File: src/rtl/if_id_pkg.sv
// ---------------------------------------------------------------------------
// if_id_pkg -- shared pipeline constants for the IF/ID stage.
//   IF_ID_NOP_WORD : default instruction word loaded on flush or reset
//   RS_* / RT_*    : bit positions of the rs and rt fields in an instruction
//   STALL_CNT_W    : width of the optional stall-cycle counter
// ---------------------------------------------------------------------------
package if_id_pkg;

  localparam logic [31:0] IF_ID_NOP_WORD = 32'h0000_0000;

  localparam int RS_MSB = 25;
  localparam int RS_LSB = 21;
  localparam int RT_MSB = 20;
  localparam int RT_LSB = 16;

  localparam int STALL_CNT_W = 16;

endpackage

File: src/rtl/if_id_hazard_detect.sv
// ---------------------------------------------------------------------------
// hazard_detect -- purely combinational load-use hazard detection.
// Ports:
//   valid          in   IF/ID holds a live instruction
//   rs, rt         in   source register fields of the instruction in IF/ID
//   id_ex_mem_read in   instruction in ID/EX is a load
//   id_ex_rt       in   destination register of the instruction in ID/EX
//   hazard         out  decode must wait one cycle for the load result
// ---------------------------------------------------------------------------
module hazard_detect (
  input  logic       valid,
  input  logic [4:0] rs,
  input  logic [4:0] rt,
  input  logic       id_ex_mem_read,
  input  logic [4:0] id_ex_rt,
  output logic       hazard
);

  // Register 0 is hard-wired to zero, so a load "into" it never creates a
  // dependency; an empty IF/ID slot never depends on anything.
  assign hazard = valid & id_ex_mem_read & (id_ex_rt != 5'd0) &
                  ((id_ex_rt == rs) | (id_ex_rt == rt));

endmodule

File: src/rtl/if_id.sv
// ---------------------------------------------------------------------------
// if_id -- IF/ID pipeline register with load-use stall and branch flush.
// Optional feature macro: IF_ID_STALL_CNT_EN (adds the StallCount port and a
// saturating stall-cycle counter).
// Ports:
//   clk, rst_n      clock and asynchronous active-low reset
//   PCResult, Instr PC+4 and instruction word from fetch
//   IdEx_MemRead    instruction in ID/EX is a load
//   IdEx_Rt         destination register of the instruction in ID/EX
//   Branch_taken    redirect from branch resolution; flushes IF/ID
//   PCResult_1      registered PC+4 to decode
//   Instr_1         registered instruction to decode
//   Valid_1         IF/ID holds a live instruction
//   PCWrite         PC register enable for fetch
//   Bubble          decode zeroes all ID/EX control inputs when high
//   StallCount      stall-cycle counter (only with IF_ID_STALL_CNT_EN)
//
// Flow control: PCWrite acts as the "ready" back to fetch and Valid_1 as the
// "valid" forward to decode. A fetched word is consumed on every edge where
// PCWrite=1; when PCWrite=0 fetch must present the same word again. A flush
// overrides a stall: the slot empties and fetch proceeds from the new PC.
// ---------------------------------------------------------------------------
module if_id
  import if_id_pkg::*;
#(
  parameter logic [31:0] NOP_WORD = IF_ID_NOP_WORD
) (
  input  logic                   clk,
  input  logic                   rst_n,
  input  logic [31:0]            PCResult,
  input  logic [31:0]            Instr,
  input  logic                   IdEx_MemRead,
  input  logic [4:0]             IdEx_Rt,
  input  logic                   Branch_taken,
  output logic [31:0]            PCResult_1,
  output logic [31:0]            Instr_1,
  output logic                   Valid_1,
  output logic                   PCWrite,
`ifdef IF_ID_STALL_CNT_EN
  output logic [STALL_CNT_W-1:0] StallCount,
`endif
  output logic                   Bubble
);

  logic hazard;
  logic stall;

  hazard_detect u_hazard_detect (
    .valid          (Valid_1),
    .rs             (Instr_1[RS_MSB:RS_LSB]),
    .rt             (Instr_1[RT_MSB:RT_LSB]),
    .id_ex_mem_read (IdEx_MemRead),
    .id_ex_rt       (IdEx_Rt),
    .hazard         (hazard)
  );

  // A flush wins over a stall, so only a hazard without a redirect holds.
  assign stall   = hazard & ~Branch_taken;
  assign PCWrite = ~stall;
  assign Bubble  = hazard | Branch_taken;

  // No extra stall state: the load leaves ID/EX on the next edge, which
  // clears the hazard by itself after exactly one held cycle.
  always_ff @(posedge clk or negedge rst_n) begin
    if (!rst_n) begin
      PCResult_1 <= 32'd0;
      Instr_1    <= NOP_WORD;
      Valid_1    <= 1'b0;
    end else if (Branch_taken) begin
      PCResult_1 <= 32'd0;
      Instr_1    <= NOP_WORD;
      Valid_1    <= 1'b0;
    end else if (!stall) begin
      PCResult_1 <= PCResult;
      Instr_1    <= Instr;
      Valid_1    <= 1'b1;
    end
  end

`ifdef IF_ID_STALL_CNT_EN
  // Saturates instead of wrapping so a long run never reads as a short one.
  always_ff @(posedge clk or negedge rst_n) begin
    if (!rst_n) begin
      StallCount <= '0;
    end else if (stall && (StallCount != {STALL_CNT_W{1'b1}})) begin
      StallCount <= StallCount + 1'b1;
    end
  end
`endif

endmodule

File: config.mk
export PLATFORM = ihp-sg13g2
export DESIGN_NAME = if_id
export DESIGN_NICKNAME = d
export VERILOG_FILES = /design/src/rtl/if_id_pkg.sv /design/src/rtl/if_id_hazard_detect.sv /design/src/rtl/if_id.sv
export SDC_FILE = /design/constraint.sdc
export NUM_CORES = 1
export LEC_CHECK = 0
export ABC_AREA = 1
export ABC_CLOCK_PERIOD_IN_PS = 2000
export BUFFER_PORTS_ARGS = -buffer_cell sg13g2_buf_2
export CORE_MARGIN = 20
export CORE_UTILIZATION = 51
export DETAILED_ROUTE_END_ITERATION = 8
export GPL_TIMING_DRIVEN = 0
export HOLD_SLACK_MARGIN = 0.12
export PLACE_DENSITY = 0.88
export SYNTH_ARGS = -nofsm -noshare
export SYNTH_HDL_FRONTEND = slang
export SYNTH_SLANG_ARGS = --single-unit
File: constraint.sdc
create_clock -name clk -period 2 [get_ports clk]
set_clock_uncertainty 0.1 [all_clocks]
set_input_delay 0.6 -clock clk [delete_from_list [all_inputs] [get_ports clk]]
set_output_delay 0.6 -clock clk [all_outputs]
set_load 0.02 [all_outputs]
==> flow_summary.html, run 1 <==
<table>
<tr><th>Metric</th><th>Value</th></tr>
<tr><th colspan="2">Timing</th></tr>
<tr><td>Max transition margin</td><td>0.887</td></tr>
<tr><td>Post-layout minimum cycle time</td><td>2.07 ns</td></tr>
<tr><td>Total count of max-transition violations in the final report</td><td>0</td></tr>
<tr><td>Hold Slack</td><td>0.204 ns</td></tr>
<tr><td>Peak Freq</td><td>482 MHz</td></tr>
<tr><td>Count of final setup violators</td><td>2</td></tr>
<tr><td>Final setup slack of the worst path</td><td>-0.0747 ns</td></tr>
<tr><td>Final critical-path share of the clock period</td><td>1.04</td></tr>
<tr><td>RSZ-0062 raised after global routing</td><td>true</td></tr>
<tr><td>Final Hold Viols</td><td>0</td></tr>
<tr><td>Slew at the pin closest to its max-slew limit</td><td>0.284 ns</td></tr>
<tr><td>Number of max-fanout violations in the final report</td><td>1</td></tr>
<tr><th colspan="2">Synth</th></tr>
<tr><td>Synth warn</td><td>1</td></tr>
<tr><td>Number of cells produced by synthesis</td><td>383</td></tr>
<tr><td>Count of state elements after synthesis</td><td>65</td></tr>
<tr><td>Fraction of synthesized cell area taken by the top area cell type</td><td>0.493</td></tr>
<tr><td>Number of library cell types mapped by synthesis</td><td>18</td></tr>
<tr><td>Synthesized area per cell</td><td>16.9 um^2</td></tr>
<tr><td>Syn Nets</td><td>456</td></tr>
<tr><td>Fraction of the yosys area taken by sequential cells</td><td>0.493</td></tr>
<tr><td>Library cell with the largest summed area after synthesis</td><td>sg13g2_dfrbpq_1</td></tr>
<tr><td>Synth top area cells</td><td>sg13g2_dfrbpq_1, sg13g2_nand2_2, sg13g2_nand4_1, sg13g2_nor2b_1, sg13g2_nand2_1</td></tr>
<tr><td>Combined area of all synthesized cells</td><td>0.00646 mm^2</td></tr>
<tr><th colspan="2">Final layout</th></tr>
<tr><td>Ratio of cells with drive above 1 in the final layout</td><td>0.431</td></tr>
<tr><td>Area of the multi-input gates</td><td>0.00277 mm^2</td></tr>
<tr><td>Filler Cells Inserted</td><td>585</td></tr>
<tr><td>Storage cell area</td><td>0.00318 mm^2</td></tr>
<tr><td>N_diodes</td><td>0</td></tr>
<tr><td>Finished Layout Cells</td><td>610</td></tr>
<tr><td>Number of nets in the layout</td><td>670</td></tr>
<tr><td>Relative area change from synthesis to final layout</td><td>37.9%</td></tr>
<tr><th colspan="2">Floorplan</th></tr>
<tr><td>Core Region</td><td>0.0123 mm^2</td></tr>
<tr><td>Count of boundary I/O pins</td><td>140</td></tr>
<tr><td>Floorplan row count</td><td>29</td></tr>
<tr><td>Die area</td><td>0.0233 mm^2</td></tr>
<tr><td>Well-Tap Cells</td><td>0</td></tr>
<tr><td>Starting utilization of the core area</td><td>0.525</td></tr>
<tr><td>Height of the chip</td><td>153 um</td></tr>
<tr><td>Die width</td><td>153 um</td></tr>
<tr><th colspan="2">Power and ir drop</th></tr>
<tr><td>Int Power</td><td>2640 uW</td></tr>
<tr><td>Maximum resistive drop on vdd</td><td>6.05 mV</td></tr>
<tr><td>Portion of total power attributed to combinational logic</td><td>0.121</td></tr>
<tr><td>Leakage power total</td><td>0.287 uW</td></tr>
<tr><td>Switching part of the total power</td><td>0.194</td></tr>
<tr><td>Clock group share of total power</td><td>0.313</td></tr>
<tr><td>Total power consumption of the routed design</td><td>3270 uW</td></tr>
<tr><td>Psw</td><td>636 uW</td></tr>
<tr><td>Proportion of power drawn by flip-flops and latches</td><td>0.566</td></tr>
<tr><td>Pwr dens</td><td>368 mW/mm^2</td></tr>
<tr><th colspan="2">Clock network</th></tr>
<tr><td>Worst-case clock buffer depth</td><td>2</td></tr>
<tr><td>Inserted Clock Buffers</td><td>17</td></tr>
<tr><td>Root cell of the clock tree</td><td>sg13g2_buf_4</td></tr>
<tr><td>Clock Pin Slew Worst Setup and Hold Paths</td><td>0.03 ns</td></tr>
<tr><td># H-tree levels</td><td>4</td></tr>
<tr><td>Worst skew pair latency</td><td>0.33 ns</td></tr>
<tr><td># clock sinks</td><td>65</td></tr>
<tr><td>Clock tree from TritonCTS</td><td>done</td></tr>
<tr><th colspan="2">Worst setup path</th></tr>
<tr><td>CP required</td><td>1.30 ns</td></tr>
<tr><td>R2r endpoint</td><td>PCResult_1[6]</td></tr>
<tr><td>Arrival time worst endpoint</td><td>1.37 ns</td></tr>
<tr><td>Critical-path maximum fanout</td><td>3</td></tr>
<tr><td>Critical path endpoint category</td><td>output port</td></tr>
<tr><td>Crit path capture</td><td>PCWrite</td></tr>
<tr><td>Critical path class</td><td>in2out</td></tr>
<tr><td>Minimum setup slack among reg-to-reg paths</td><td>0.15 ns</td></tr>
<tr><td>List of cells traversed by the critical path</td><td>buf_8 -&gt; xnor2_1 -&gt; nand2_1 -&gt; nor2_1 -&gt; nand2_1 -&gt; nand2_2 -&gt; nand3_1 -&gt; buf_4 -&gt; buf_8 -&gt; buf_16 -&gt; buf_16</td></tr>
<tr><td>Depth of the most critical reg-to-reg path</td><td>18</td></tr>
<tr><td>Critical-path top delay cell</td><td>sg13g2_buf_4</td></tr>
<tr><td>CP Launch Type</td><td>primary input</td></tr>
<tr><td>FF-to-FF Start</td><td>Instr_1[24]</td></tr>
<tr><td>Slowest Stage Delay on Critical Path</td><td>0.10 ns</td></tr>
<tr><td>Worst Setup SP</td><td>IdEx_Rt[0]</td></tr>
<tr><th colspan="2">Routing</th></tr>
<tr><td>Post-DRT Antenna Nets</td><td>0</td></tr>
<tr><td>Total Routed Length</td><td>16700 um</td></tr>
<tr><td>Vias per cell</td><td>5.68</td></tr>
<tr><td>Pre-Repair DR Iteration Count</td><td>4</td></tr>
<tr><td>Drt first-iter violations</td><td>197</td></tr>
<tr><td>Drt wl/cell</td><td>27.4 um</td></tr>
<tr><td>Number of remaining DRC errors</td><td>0</td></tr>
<tr><td>Via count</td><td>3467</td></tr>
<tr><th colspan="2">GRT</th></tr>
<tr><td>Total global-route track usage</td><td>0.0971</td></tr>
<tr><td>Global-route wire length before repair</td><td>25300 um</td></tr>
<tr><td>Pin count of the biggest net entering global routing</td><td>17</td></tr>
<tr><td>Antenna violations before repair</td><td>0</td></tr>
<tr><td>Vias in the first global route</td><td>3548</td></tr>
<tr><td>GRT Residual Overflow</td><td>0</td></tr>
<tr><th colspan="2">Flow run</th></tr>
<tr><td>Max-Cap Viols</td><td>0</td></tr>
<tr><th colspan="2">Placed design</th></tr>
<tr><td>Placer's final routability congestion estimate</td><td>0.570</td></tr>
<tr><td>DPL Wire Length</td><td>13000 um</td></tr>
<tr><td>Port Buffers</td><td>139</td></tr>
<tr><td>Post-placement cell count</td><td>568</td></tr>
<tr><th colspan="2">Outcome</th></tr>
<tr><td>Failing checks</td><td>max-fanout violations, negative setup slack</td></tr>
<tr><td>Result of the run</td><td>finished with violations</td></tr>
<tr><th colspan="2">Hold path</th></tr>
<tr><td>Class of the worst hold path</td><td>reg2reg</td></tr>
<tr><td>Worst hold stages</td><td>2</td></tr>
<tr><td>Startpoint of the most critical hold path</td><td>PCResult_1[25]</td></tr>
</table>
==> cells in the mapped netlist (all sizes together) <==
| library cell | count |
|---|---|
| xor2 | 3 |
| a21oi | 1 |
| nor2b | 64 |
| nor3 | 1 |
| dfrbpq | 65 |
| nor2 | 4 |
| nand3 | 1 |
| inv | 1 |
| nand2 | 136 |
| nand4 | 64 |
| buf | 36 |
| xnor2 | 7 |
==> power groups by stage <==
stage | Combinational (uW) | Clock [uW] | Sequential [uW]
final | 396 | 1030 | 1850
after global routing | 425 | 1100 | 1860
after CTS | 381 | 1040 | 1850
after detailed placement | 366 | 0 | 1870
after global placement | 337 | 0 | 1870
after floorplan | 149 | 0 | 1900
==> repair_timing <==
action,in CTS,in global routing
setup buffers,10,0
hold buffers,0,0
resized for setup,15,16
cloned,0,0
pin swaps,5,5
setup endpoints to repair,2,34
==> critical path, delay by kind of cell <==
family	cells	cell delay, ns
simple gates	5	0.31
xor+xnor	1	0.08
buf+inv	5	0.37
==> layout make-up <==
cell class / count / area share
sequential: 65 / 0.358
multi-input combinational: 281 / 0.311
timing repair buffer: 195 / 0.218
buffer: 36 / 0.0591
clock buffer: 17 / 0.0440
clock inverter: 15 / 0.00917
inverter: 1 / 0.000611
==> cells in the final DEF, fill, tap and decap left out <==
cell type        instances
sg13g2_a21oi_1           1
sg13g2_buf_1            69
sg13g2_buf_16           10
sg13g2_buf_2           140
sg13g2_buf_4             5
sg13g2_buf_8            24
sg13g2_dfrbpq_1         65
sg13g2_inv_1            16
sg13g2_nand2_1          53
sg13g2_nand2_2          83
sg13g2_nand3_1           1
sg13g2_nand4_1          64
sg13g2_nor2_1            3
sg13g2_nor2_2            1
sg13g2_nor2b_1          64
sg13g2_nor3_1            1
sg13g2_xnor2_1           7
sg13g2_xor2_1            3
==> sequential cells by signal (all words and copies together) (netlist names) <==
signal	flops
Instr_1	32
Valid_1	1
PCResult_1	32
==> metal layers <==
layer,up-vias,share of wire,GRT usage,wire [um]
Metal5,-,0.0011,0,19
Metal4,4,0.039,0.00215,657
Metal3,103,0.43,0.146,7250
Metal2,1594,0.52,0.253,8760
Metal1,1766,-,-,-
==> worst min-delay path by stage <==
stage | to | slack [ns]
after detailed placement | PCResult_1[28] | 0.20
after global routing | PCResult_1[18] | 0.23
after floorplan | PCResult_1[15] | 0.24
after CTS | PCResult_1[28] | 0.21
final | PCResult_1[25] | 0.20
after global placement | PCResult_1[15] | 0.19
==> stage by stage <==
step / TNS, ns / utilization / instance area (um^2) / setup slack [ns]
2_1_floorplan: 0 / - / 6460 / 0.0437
3_3_place_gp: -0.258 / 0.627 / 7720 / -0.150
3_5_place_dp: -9.56 / 0.654 / 8050 / -0.309
4_1_cts: -0.118 / 0.712 / 8760 / -0.0760
5_1_grt: -0.180 / 0.723 / 8910 / -0.102
6_report: -0.123 / 0.723 / 8910 / -0.0747
==> logic make-up (layout without fill, tap and decap cells) <==
group | Yosys count | after routing | synth area share
buf+inv | 37 | 264 | 0.0787
simple gates | 270 | 270 | 0.404
compound gates | 1 | 1 | 0.00140
xor+xnor | 10 | 10 | 0.0225
flops | 65 | 65 | 0.493
Note: power is estimated with default switching activity, not from simulation.
==> inputs of run 2 (changes only) <==
- ABC_AREA: 1 -> not set
- CORE_UTILIZATION: 51 -> 50
- PLACE_DENSITY: 0.88 -> 0.87
- SETUP_SLACK_MARGIN: not set -> 0.3
==> run 2 against run 1 <==
Against the previous run:
- the run still ends with max-fanout violations, negative setup slack unresolved
- clock power hardly changed
- register-to-register slack improved by 0.11 ns
- maximum frequency fell by 7.3%
- synthesized cell count is 22% lower
- highest routed layer is now Metal4
- count of clock-buffer cells in the layout unchanged
- final cell count shrank 17%
- sequential power barely moved
- total power is 1.2% lower
- first-iteration DRC count shrank 58%
- worst setup slack worse by 0.16 ns
- critical endpoint is now Bubble
- die area decreased by 3.9%
==> flow_summary.html, run 2 <==
<table>
<tr><th>Metric</th><th>Value</th></tr>
<tr><th colspan="2">Outcome</th></tr>
<tr><td>Result of the run</td><td>finished with violations</td></tr>
<tr><td>Failing checks</td><td>max-fanout violations, negative setup slack</td></tr>
<tr><th colspan="2">Timing</th></tr>
<tr><td>Total count of max-transition violations in the final report</td><td>0</td></tr>
<tr><td>Post-layout minimum cycle time</td><td>2.24 ns</td></tr>
<tr><td>Final critical-path share of the clock period</td><td>1.12</td></tr>
<tr><td>Final Hold Viols</td><td>0</td></tr>
<tr><td>Final setup slack of the worst path</td><td>-0.239 ns</td></tr>
<tr><td>Peak Freq</td><td>447 MHz</td></tr>
<tr><td>Final sum of negative setup slack</td><td>-0.459 ns</td></tr>
<tr><td>Count of final setup violators</td><td>2</td></tr>
<tr><td>Slew at the pin closest to its max-slew limit</td><td>0.250 ns</td></tr>
<tr><td>Number of max-fanout violations in the final report</td><td>1</td></tr>
<tr><td>RSZ-0062 raised after global routing</td><td>true</td></tr>
<tr><td>Max transition margin</td><td>0.900</td></tr>
<tr><th colspan="2">Floorplan</th></tr>
<tr><td>Count of boundary I/O pins</td><td>140</td></tr>
<tr><td>Floorplan row count</td><td>28</td></tr>
<tr><td>Height of the chip</td><td>150 um</td></tr>
<tr><td>Core Region</td><td>0.0115 mm^2</td></tr>
<tr><td>Die width</td><td>150 um</td></tr>
<tr><td>Die area</td><td>0.0224 mm^2</td></tr>
<tr><td>Well-Tap Cells</td><td>0</td></tr>
<tr><td>Starting utilization of the core area</td><td>0.520</td></tr>
<tr><th colspan="2">Synth</th></tr>
<tr><td>Most used flip-flop cell after synthesis</td><td>sg13g2_dfrbpq_1</td></tr>
<tr><td>Synth top area cells</td><td>sg13g2_dfrbpq_1, sg13g2_mux2_1, sg13g2_nor2b_1, sg13g2_buf_8, sg13g2_buf_1</td></tr>
<tr><td>Synth warn</td><td>1</td></tr>
<tr><td>Count of state elements after synthesis</td><td>65</td></tr>
<tr><td>Most instantiated library cell after synthesis</td><td>sg13g2_nor2b_1</td></tr>
<tr><td>Syn Nets</td><td>373</td></tr>
<tr><td>Number of cells produced by synthesis</td><td>300</td></tr>
<tr><td>Cell types with the highest counts after synthesis</td><td>sg13g2_nor2b_1, sg13g2_dfrbpq_1, sg13g2_mux2_1, sg13g2_buf_1, sg13g2_xor2_1</td></tr>
<tr><td>Fraction of the yosys area taken by sequential cells</td><td>0.531</td></tr>
<tr><td>Fraction of synthesized cell area taken by the top area cell type</td><td>0.531</td></tr>
<tr><td>Synthesized area per cell</td><td>20.0 um^2</td></tr>
<tr><td>Combined area of all synthesized cells</td><td>0.00600 mm^2</td></tr>
<tr><td>Number of library cell types mapped by synthesis</td><td>16</td></tr>
<tr><td>Library cell with the largest summed area after synthesis</td><td>sg13g2_dfrbpq_1</td></tr>
<tr><th colspan="2">Worst setup path</th></tr>
<tr><td>FF-to-FF Start</td><td>Instr_1[17]</td></tr>
<tr><td>R2r endpoint</td><td>PCResult_1[5]</td></tr>
<tr><td>Critical-path top delay cell</td><td>sg13g2_nor3_1</td></tr>
<tr><td>Critical path class</td><td>in2out</td></tr>
<tr><td>Slowest Stage Delay on Critical Path</td><td>0.12 ns</td></tr>
<tr><td>Sum of buffers and inverters on the critical path</td><td>6</td></tr>
<tr><td>Minimum setup slack among reg-to-reg paths</td><td>0.26 ns</td></tr>
<tr><td>List of cells traversed by the critical path</td><td>buf_16 -&gt; xor2_1 -&gt; nor3_1 -&gt; nand3_1 -&gt; a21oi_2 -&gt; buf_8 -&gt; buf_16 -&gt; buf_16 -&gt; buf_16 -&gt; or2_1 -&gt; buf_8</td></tr>
<tr><td>CP required</td><td>1.30 ns</td></tr>
<tr><td>Depth of the most critical reg-to-reg path</td><td>10</td></tr>
<tr><td>CP Launch Type</td><td>primary input</td></tr>
<tr><td>Kind of cell adding the most delay to the critical path</td><td>buffers and inverters</td></tr>
<tr><td>Arrival time worst endpoint</td><td>1.54 ns</td></tr>
<tr><td>Critical path's most frequent cell</td><td>sg13g2_buf_16</td></tr>
<tr><td>Critical-path maximum fanout</td><td>4</td></tr>
<tr><td>Critical path endpoint category</td><td>output port</td></tr>
<tr><th colspan="2">GRT</th></tr>
<tr><td>Pin count of the biggest net entering global routing</td><td>17</td></tr>
<tr><td>GRT Residual Overflow</td><td>0</td></tr>
<tr><td>Vias in the first global route</td><td>2931</td></tr>
<tr><td>Global-route wire length before repair</td><td>21000 um</td></tr>
<tr><td>Antenna violations before repair</td><td>0</td></tr>
<tr><td>Total global-route track usage</td><td>0.0878</td></tr>
<tr><th colspan="2">Placed design</th></tr>
<tr><td>Dpl cell area</td><td>0.00750 mm^2</td></tr>
<tr><td>Post-placement cell count</td><td>469</td></tr>
<tr><td>DPL Wire Length</td><td>11300 um</td></tr>
<tr><td>Port Buffers</td><td>138</td></tr>
<tr><td>Placer's final routability congestion estimate</td><td>0.553</td></tr>
<tr><th colspan="2">Routing</th></tr>
<tr><td>Length of routed Metal4 wiring</td><td>249 um</td></tr>
<tr><td>Metal2 wire length</td><td>8490 um</td></tr>
<tr><td>Vias per cell</td><td>5.31</td></tr>
<tr><td>Post-DRT Antenna Nets</td><td>0</td></tr>
<tr><td>Pre-Repair DR Iteration Count</td><td>6</td></tr>
<tr><td>Number of remaining DRC errors</td><td>0</td></tr>
<tr><td>Via count</td><td>2692</td></tr>
<tr><td>Top Metal Used</td><td>Metal4</td></tr>
<tr><td>Total Routed Length</td><td>14500 um</td></tr>
<tr><td>Total length of routed Metal3 wires</td><td>5740 um</td></tr>
<tr><td>Drt first-iter violations</td><td>82</td></tr>
<tr><td>Drt wl/cell</td><td>28.6 um</td></tr>
<tr><th colspan="2">Clock network</th></tr>
<tr><td># clock sinks</td><td>65</td></tr>
<tr><td># H-tree levels</td><td>4</td></tr>
<tr><td>Number of buffers inserted by hold repair at cts</td><td>0</td></tr>
<tr><td>Clock Pin Slew Worst Setup and Hold Paths</td><td>0.03 ns</td></tr>
<tr><td>Worst skew pair latency</td><td>0.33 ns</td></tr>
<tr><td>Worst-case clock buffer depth</td><td>2</td></tr>
<tr><td>Inserted Clock Buffers</td><td>17</td></tr>
<tr><td>Root cell of the clock tree</td><td>sg13g2_buf_4</td></tr>
<tr><td>Clock tree from TritonCTS</td><td>done</td></tr>
<tr><th colspan="2">Final layout</th></tr>
<tr><td>Registers with the most flip-flops</td><td>Instr_1 x32, PCResult_1 x32, Valid_1 x1</td></tr>
<tr><td>Leading cell type in the layout, fill and taps excluded</td><td>sg13g2_buf_2</td></tr>
<tr><td>Finished Layout Cells</td><td>507</td></tr>
<tr><td>Commonest cells after routing, fill and taps aside</td><td>sg13g2_buf_2, sg13g2_nor2b_1, sg13g2_dfrbpq_1, sg13g2_mux2_1, sg13g2_buf_1</td></tr>
<tr><td>Number of nets in the layout</td><td>567</td></tr>
<tr><td>Ratio of cells with drive above 1 in the final layout</td><td>0.339</td></tr>
<tr><td>Relative area change from synthesis to final layout</td><td>37.7%</td></tr>
<tr><td>Design area</td><td>0.00826 mm^2</td></tr>
<tr><td>N_diodes</td><td>0</td></tr>
<tr><td>Filler Cells Inserted</td><td>505</td></tr>
<tr><th colspan="2">Power and ir drop</th></tr>
<tr><td>Total power consumption of the routed design</td><td>3240 uW</td></tr>
<tr><td>Psw</td><td>575 uW</td></tr>
<tr><td>Leakage power total</td><td>0.278 uW</td></tr>
<tr><td>Clock group share of total power</td><td>0.312</td></tr>
<tr><td>Int Power</td><td>2660 uW</td></tr>
<tr><td>Switching part of the total power</td><td>0.178</td></tr>
<tr><td>Portion of total power attributed to combinational logic</td><td>0.115</td></tr>
<tr><td>Proportion of power drawn by flip-flops and latches</td><td>0.573</td></tr>
<tr><td>Maximum resistive drop on vdd</td><td>2.75 mV</td></tr>
<tr><td>Pwr dens</td><td>392 mW/mm^2</td></tr>
<tr><th colspan="2">Hold path</th></tr>
<tr><td>Class of the worst hold path</td><td>reg2reg</td></tr>
<tr><td>Hold path endpoint</td><td>Instr_1[10]</td></tr>
<tr><td>Startpoint of the most critical hold path</td><td>Instr_1[10]</td></tr>
<tr><td>Worst hold stages</td><td>2</td></tr>
<tr><th colspan="2">Flow run</th></tr>
<tr><td>Max-Cap Viols</td><td>0</td></tr>
</table>
run 2: area by class of cell:
cell class / count / area [um^2] / area share
Buffer: 22 / 267 / 0.0323
Clock buffer: 17 / 392 / 0.0474
Clock inverter: 15 / 81.6 / 0.00988
Inverter: 1 / 5.44 / 0.000659
Multi-Input combinational cell: 212 / 2570 / 0.312
Sequential cell: 65 / 3180 / 0.385
Timing Repair Buffer: 175 / 1760 / 0.213
run 2: cell families (layout without fill, tap and decap cells):
| family | after synthesis | in the layout | share of synthesized area |
|---|---|---|---|
| XOR/XNOR | 10 | 10 | 0.0242 |
| multiplexers | 64 | 64 | 0.194 |
| AND/OR/NAND/NOR | 137 | 137 | 0.207 |
| AO/OA/AOI/OAI | 1 | 1 | 0.00242 |
| buffers and inverters | 23 | 230 | 0.0417 |
| flip-flops | 65 | 65 | 0.531 |
run 2: worst register-to-register path, stage delays in order, from the launching register on:
cell,delay [ns]
sg13g2_dfrbpq_1,0.21
sg13g2_xor2_1,0.12
sg13g2_nor3_1,0.12
sg13g2_nand3_1,0.12
sg13g2_a21oi_2,0.10
sg13g2_buf_8,0.10
sg13g2_buf_16,0.07
sg13g2_buf_1,0.20
sg13g2_buf_8,0.14
sg13g2_buf_2,0.15
sg13g2_mux2_1,0.20
run 2: worst max path at each step:
stage | start | to | slack (ns) | cells past startpoint
after floorplan | IdEx_Rt[1] | Bubble | -0.02 | 7
after global placement | IdEx_Rt[1] | Bubble | -0.26 | 9
after detailed placement | IdEx_Rt[0] | Bubble | -0.81 | 11
after CTS | IdEx_Rt[1] | Bubble | -0.25 | 11
after global routing | IdEx_Rt[1] | Bubble | -0.31 | 11
final | IdEx_Rt[1] | Bubble | -0.24 | 11
run 2: power by group through the flow:
stage / logic [uW] / clock network [uW] / registers, uW
after global routing: 398 / 1070 / 1860
after floorplan: 152 / 0 / 1910
final: 372 / 1010 / 1850
after global placement: 332 / 0 / 1870
after CTS: 369 / 1020 / 1850
after detailed placement: 353 / 0 / 1870
run 2: through the flow:
| step | hold slack, ns | util | setup WS, ns |
|---|---|---|---|
| after detailed placement | 0.275 | 0.650 | -0.813 |
| after global routing | 0.295 | 0.716 | -0.315 |
| after global placement | 0.273 | 0.631 | -0.264 |
| after floorplan | 0.326 | - | -0.0171 |
| final | 0.282 | 0.716 | -0.239 |
| after CTS | 0.286 | 0.713 | -0.247 |
run 2: metal layers:
layer,GRT usage,vias to the layer above
Metal3,0.125,39
Metal1,-,1425
Metal5,0,-
Metal4,0.00147,0
Metal2,0.239,1228
run 2: timing repair:
action	4_1_cts	5_1_grt
pin swaps	4	4
setup buffers	6	0
setup endpoints to repair	20	20
gates resized for setup	20	3
==> inputs of run 3 (changes only) <==
- ABC_AREA: not set -> 1
- CORE_UTILIZATION: 50 -> 51
- PLACE_DENSITY: 0.87 -> 0.88
==> run 3 against run 2 <==
Against the previous run:
- the run still ends with max-fanout violations, negative setup slack unresolved
- highest routed layer unchanged
- largest power group unchanged
- register-to-register slack got worse by 0.09 ns
- maximum frequency increased by 1.1%
- first-iteration DRC count increased by 140%
- final area increased by 14%
- count of clock-buffer cells in the layout unchanged
- sequential power about the same
- via count increased by 28%
- critical path type unchanged
- global-route usage increased by 1.1 points
- routed wire length increased by 18%
- critical path depth increased by 1
- total power increased by 3.1%
- clock power about the same
==> flow_summary.html, run 3 (synthesized netlist as in run 1, its figures left out) <==
<table>
<tr><th>Metric</th><th>Value</th></tr>
<tr><th colspan="2">Worst setup path</th></tr>
<tr><td>CP Launch Type</td><td>primary input</td></tr>
<tr><td>List of cells traversed by the critical path</td><td>buf_16 -&gt; xnor2_1 -&gt; nand2_1 -&gt; nor2_2 -&gt; nand2_2 -&gt; nand2_2 -&gt; nand3_1 -&gt; buf_4 -&gt; buf_16 -&gt; buf_16 -&gt; nand2_2 -&gt; buf_8</td></tr>
<tr><td>Critical-path top delay cell</td><td>sg13g2_buf_4</td></tr>
<tr><td>Critical path class</td><td>in2out</td></tr>
<tr><td>CP required</td><td>1.30 ns</td></tr>
<tr><td>Arrival time worst endpoint</td><td>1.52 ns</td></tr>
<tr><td>Slowest Stage Delay on Critical Path</td><td>0.12 ns</td></tr>
<tr><td>Critical-path maximum fanout</td><td>3</td></tr>
<tr><td>Critical path endpoint category</td><td>output port</td></tr>
<tr><td>Kind of cell adding the most delay to the critical path</td><td>simple AND/OR/NAND/NOR gates</td></tr>
<tr><td>Sum of buffers and inverters on the critical path</td><td>5</td></tr>
<tr><th colspan="2">Hold path</th></tr>
<tr><td>Class of the worst hold path</td><td>reg2reg</td></tr>
<tr><th colspan="2">Timing</th></tr>
<tr><td>Final setup slack of the worst path</td><td>-0.215 ns</td></tr>
<tr><td>Peak Freq</td><td>451 MHz</td></tr>
<tr><td>Final critical-path share of the clock period</td><td>1.11</td></tr>
<tr><td>Post-layout minimum cycle time</td><td>2.22 ns</td></tr>
<tr><td>Count of final setup violators</td><td>2</td></tr>
<tr><td>Max transition margin</td><td>0.894</td></tr>
<tr><td>Slew at the pin closest to its max-slew limit</td><td>0.266 ns</td></tr>
<tr><td>Final Hold Viols</td><td>0</td></tr>
<tr><td>Number of max-fanout violations in the final report</td><td>1</td></tr>
<tr><td>Final sum of negative setup slack</td><td>-0.385 ns</td></tr>
<tr><td>Total count of max-transition violations in the final report</td><td>0</td></tr>
<tr><td>RSZ-0062 raised after global routing</td><td>true</td></tr>
<tr><th colspan="2">Floorplan</th></tr>
<tr><td>Core Region</td><td>0.0123 mm^2</td></tr>
<tr><td>Die width</td><td>153 um</td></tr>
<tr><td>Height of the chip</td><td>153 um</td></tr>
<tr><td>Well-Tap Cells</td><td>0</td></tr>
<tr><td>Die area</td><td>0.0233 mm^2</td></tr>
<tr><td>Starting utilization of the core area</td><td>0.525</td></tr>
<tr><td>Count of boundary I/O pins</td><td>140</td></tr>
<tr><td>Floorplan row count</td><td>29</td></tr>
<tr><th colspan="2">Routing</th></tr>
<tr><td>Total length of routed Metal3 wires</td><td>7210 um</td></tr>
<tr><td>Drt wl/cell</td><td>27.8 um</td></tr>
<tr><td>Number of remaining DRC errors</td><td>0</td></tr>
<tr><td>Length of routed Metal4 wiring</td><td>598 um</td></tr>
<tr><td>Vias per cell</td><td>5.60</td></tr>
<tr><td>Post-DRT Antenna Nets</td><td>0</td></tr>
<tr><td>Drt first-iter violations</td><td>200</td></tr>
<tr><td>Via count</td><td>3451</td></tr>
<tr><td>Pre-Repair DR Iteration Count</td><td>4</td></tr>
<tr><td>Total Routed Length</td><td>17100 um</td></tr>
<tr><td>Metal2 wire length</td><td>9330 um</td></tr>
<tr><th colspan="2">Final layout</th></tr>
<tr><td>Registers with the most flip-flops</td><td>Instr_1 x32, PCResult_1 x32, Valid_1 x1</td></tr>
<tr><td>Commonest cells after routing, fill and taps aside</td><td>sg13g2_buf_2, sg13g2_nand2_2, sg13g2_dfrbpq_1</td></tr>
<tr><td>Relative area change from synthesis to final layout</td><td>45.8%</td></tr>
<tr><td>N_diodes</td><td>0</td></tr>
<tr><td>Ratio of cells with drive above 1 in the final layout</td><td>0.445</td></tr>
<tr><td>Number of nets in the layout</td><td>676</td></tr>
<tr><td>Finished Layout Cells</td><td>616</td></tr>
<tr><td>Leading cell type in the layout, fill and taps excluded</td><td>sg13g2_buf_2</td></tr>
<tr><td>Filler Cells Inserted</td><td>499</td></tr>
<tr><th colspan="2">GRT</th></tr>
<tr><td>Vias in the first global route</td><td>3498</td></tr>
<tr><td>Antenna violations before repair</td><td>0</td></tr>
<tr><td>Pin count of the biggest net entering global routing</td><td>17</td></tr>
<tr><td>GRT Residual Overflow</td><td>0</td></tr>
<tr><td>Global-route wire length before repair</td><td>25600 um</td></tr>
<tr><td>Total global-route track usage</td><td>0.0990</td></tr>
<tr><th colspan="2">Clock network</th></tr>
<tr><td>Clock tree from TritonCTS</td><td>done</td></tr>
<tr><td>Clock Pin Slew Worst Setup and Hold Paths</td><td>0.03 ns</td></tr>
<tr><td>Root cell of the clock tree</td><td>sg13g2_buf_4</td></tr>
<tr><td>Worst skew pair latency</td><td>0.33 ns</td></tr>
<tr><td># clock sinks</td><td>65</td></tr>
<tr><td>Worst-case clock buffer depth</td><td>2</td></tr>
<tr><td>Inserted Clock Buffers</td><td>17</td></tr>
<tr><td>Number of buffers inserted by hold repair at cts</td><td>0</td></tr>
<tr><td># H-tree levels</td><td>4</td></tr>
<tr><th colspan="2">Power and ir drop</th></tr>
<tr><td>Pwr dens</td><td>354 mW/mm^2</td></tr>
<tr><td>Leakage power total</td><td>0.281 uW</td></tr>
<tr><td>Total power consumption of the routed design</td><td>3340 uW</td></tr>
<tr><td>Maximum resistive drop on vdd</td><td>5.75 mV</td></tr>
<tr><th colspan="2">Outcome</th></tr>
<tr><td>Failing checks</td><td>max-fanout violations, negative setup slack</td></tr>
<tr><td>Result of the run</td><td>finished with violations</td></tr>
<tr><th colspan="2">Placed design</th></tr>
<tr><td>DPL Wire Length</td><td>13000 um</td></tr>
<tr><td>Placer's final routability congestion estimate</td><td>0.596</td></tr>
<tr><td>Port Buffers</td><td>139</td></tr>
<tr><td>Setup slack after placement</td><td>-0.316 ns</td></tr>
<tr><td>Post-placement cell count</td><td>567</td></tr>
<tr><th colspan="2">Flow run</th></tr>
<tr><td>Max-Cap Viols</td><td>0</td></tr>
</table>
## run 3: cell types whose count changed in the layout (fill, tap and decap cells not counted), sizes merged
cell,change
nand2,+135
mux2,-64
nand4,+64
nor2b,-64
buf,+40
nor2,+4
xnor2,+3
xor2,-3
nand3,-2
nand2b,-1
nor3,-1
nor4,-1
or2,-1
## run 3: through the flow
step           instance area (um^2)  utilization  hold slack (ns)
4_1_cts                        9300        0.755            0.196
6_report                       9420        0.765            0.196
3_5_place_dp                   8080        0.656            0.193
2_1_floorplan                  6490            -            0.242
3_3_place_gp                   7750        0.630            0.192
5_1_grt                        9420        0.765            0.209
## run 3: area by class of cell
cell class	count	area, um^2	share of cell area
clock buffers	17	392	0.0416
multi-input cells	281	2770	0.294
plain buffers	36	751	0.0797
inverters	1	5.44	0.000578
clock inverters	15	81.6	0.00867
flip-flops and latches	65	3180	0.338
repair buffers	201	2240	0.237
## run 3: path summary, 6_finish.rpt
kind                                startpoint             end  slack, ns  cells past startpoint
worst max-delay path                IdEx_Rt[0]          Bubble      -0.22                     12
worst max register to register     Instr_1[23]     Instr_1[15]       0.17                     19
worst min-delay path            PCResult_1[12]  PCResult_1[12]       0.20                      2
max in group asynchronous                rst_n      Instr_1[5]       0.65                      4
min in group asynchronous                rst_n   PCResult_1[9]       0.49                      2
worst min register to register  PCResult_1[12]  PCResult_1[12]       0.20                      2
## run 3: per-layer routing
metal   global-route usage  up-vias  part of all wire
Metal3               0.146      107              0.42
Metal4             0.00235        0             0.035
Metal1                   -     1778                 -
Metal5                   0        -                 0
Metal2               0.262     1566              0.54
## run 3: worst min-delay path: stages (launching register included)
cell and delay, ns:
sg13g2_dfrbpq_1 0.18, sg13g2_nand4_1 0.05, sg13g2_nand2_1 0.04
## run 3: timing repair
item / CTS / global route
setup buffers: 13 / 4
setup endpoints to repair: 34 / 66
gates resized for setup: 60 / 10
hold endpoints to repair: 0 / 0
pin swaps: 54 / 19
## run 3: power breakdown
group          internal, uW  switching [uW]  total, uW
clock                   624             389       1010
sequential             1830            27.5       1850
combinational           246             221        468
total                  2700             638       3340
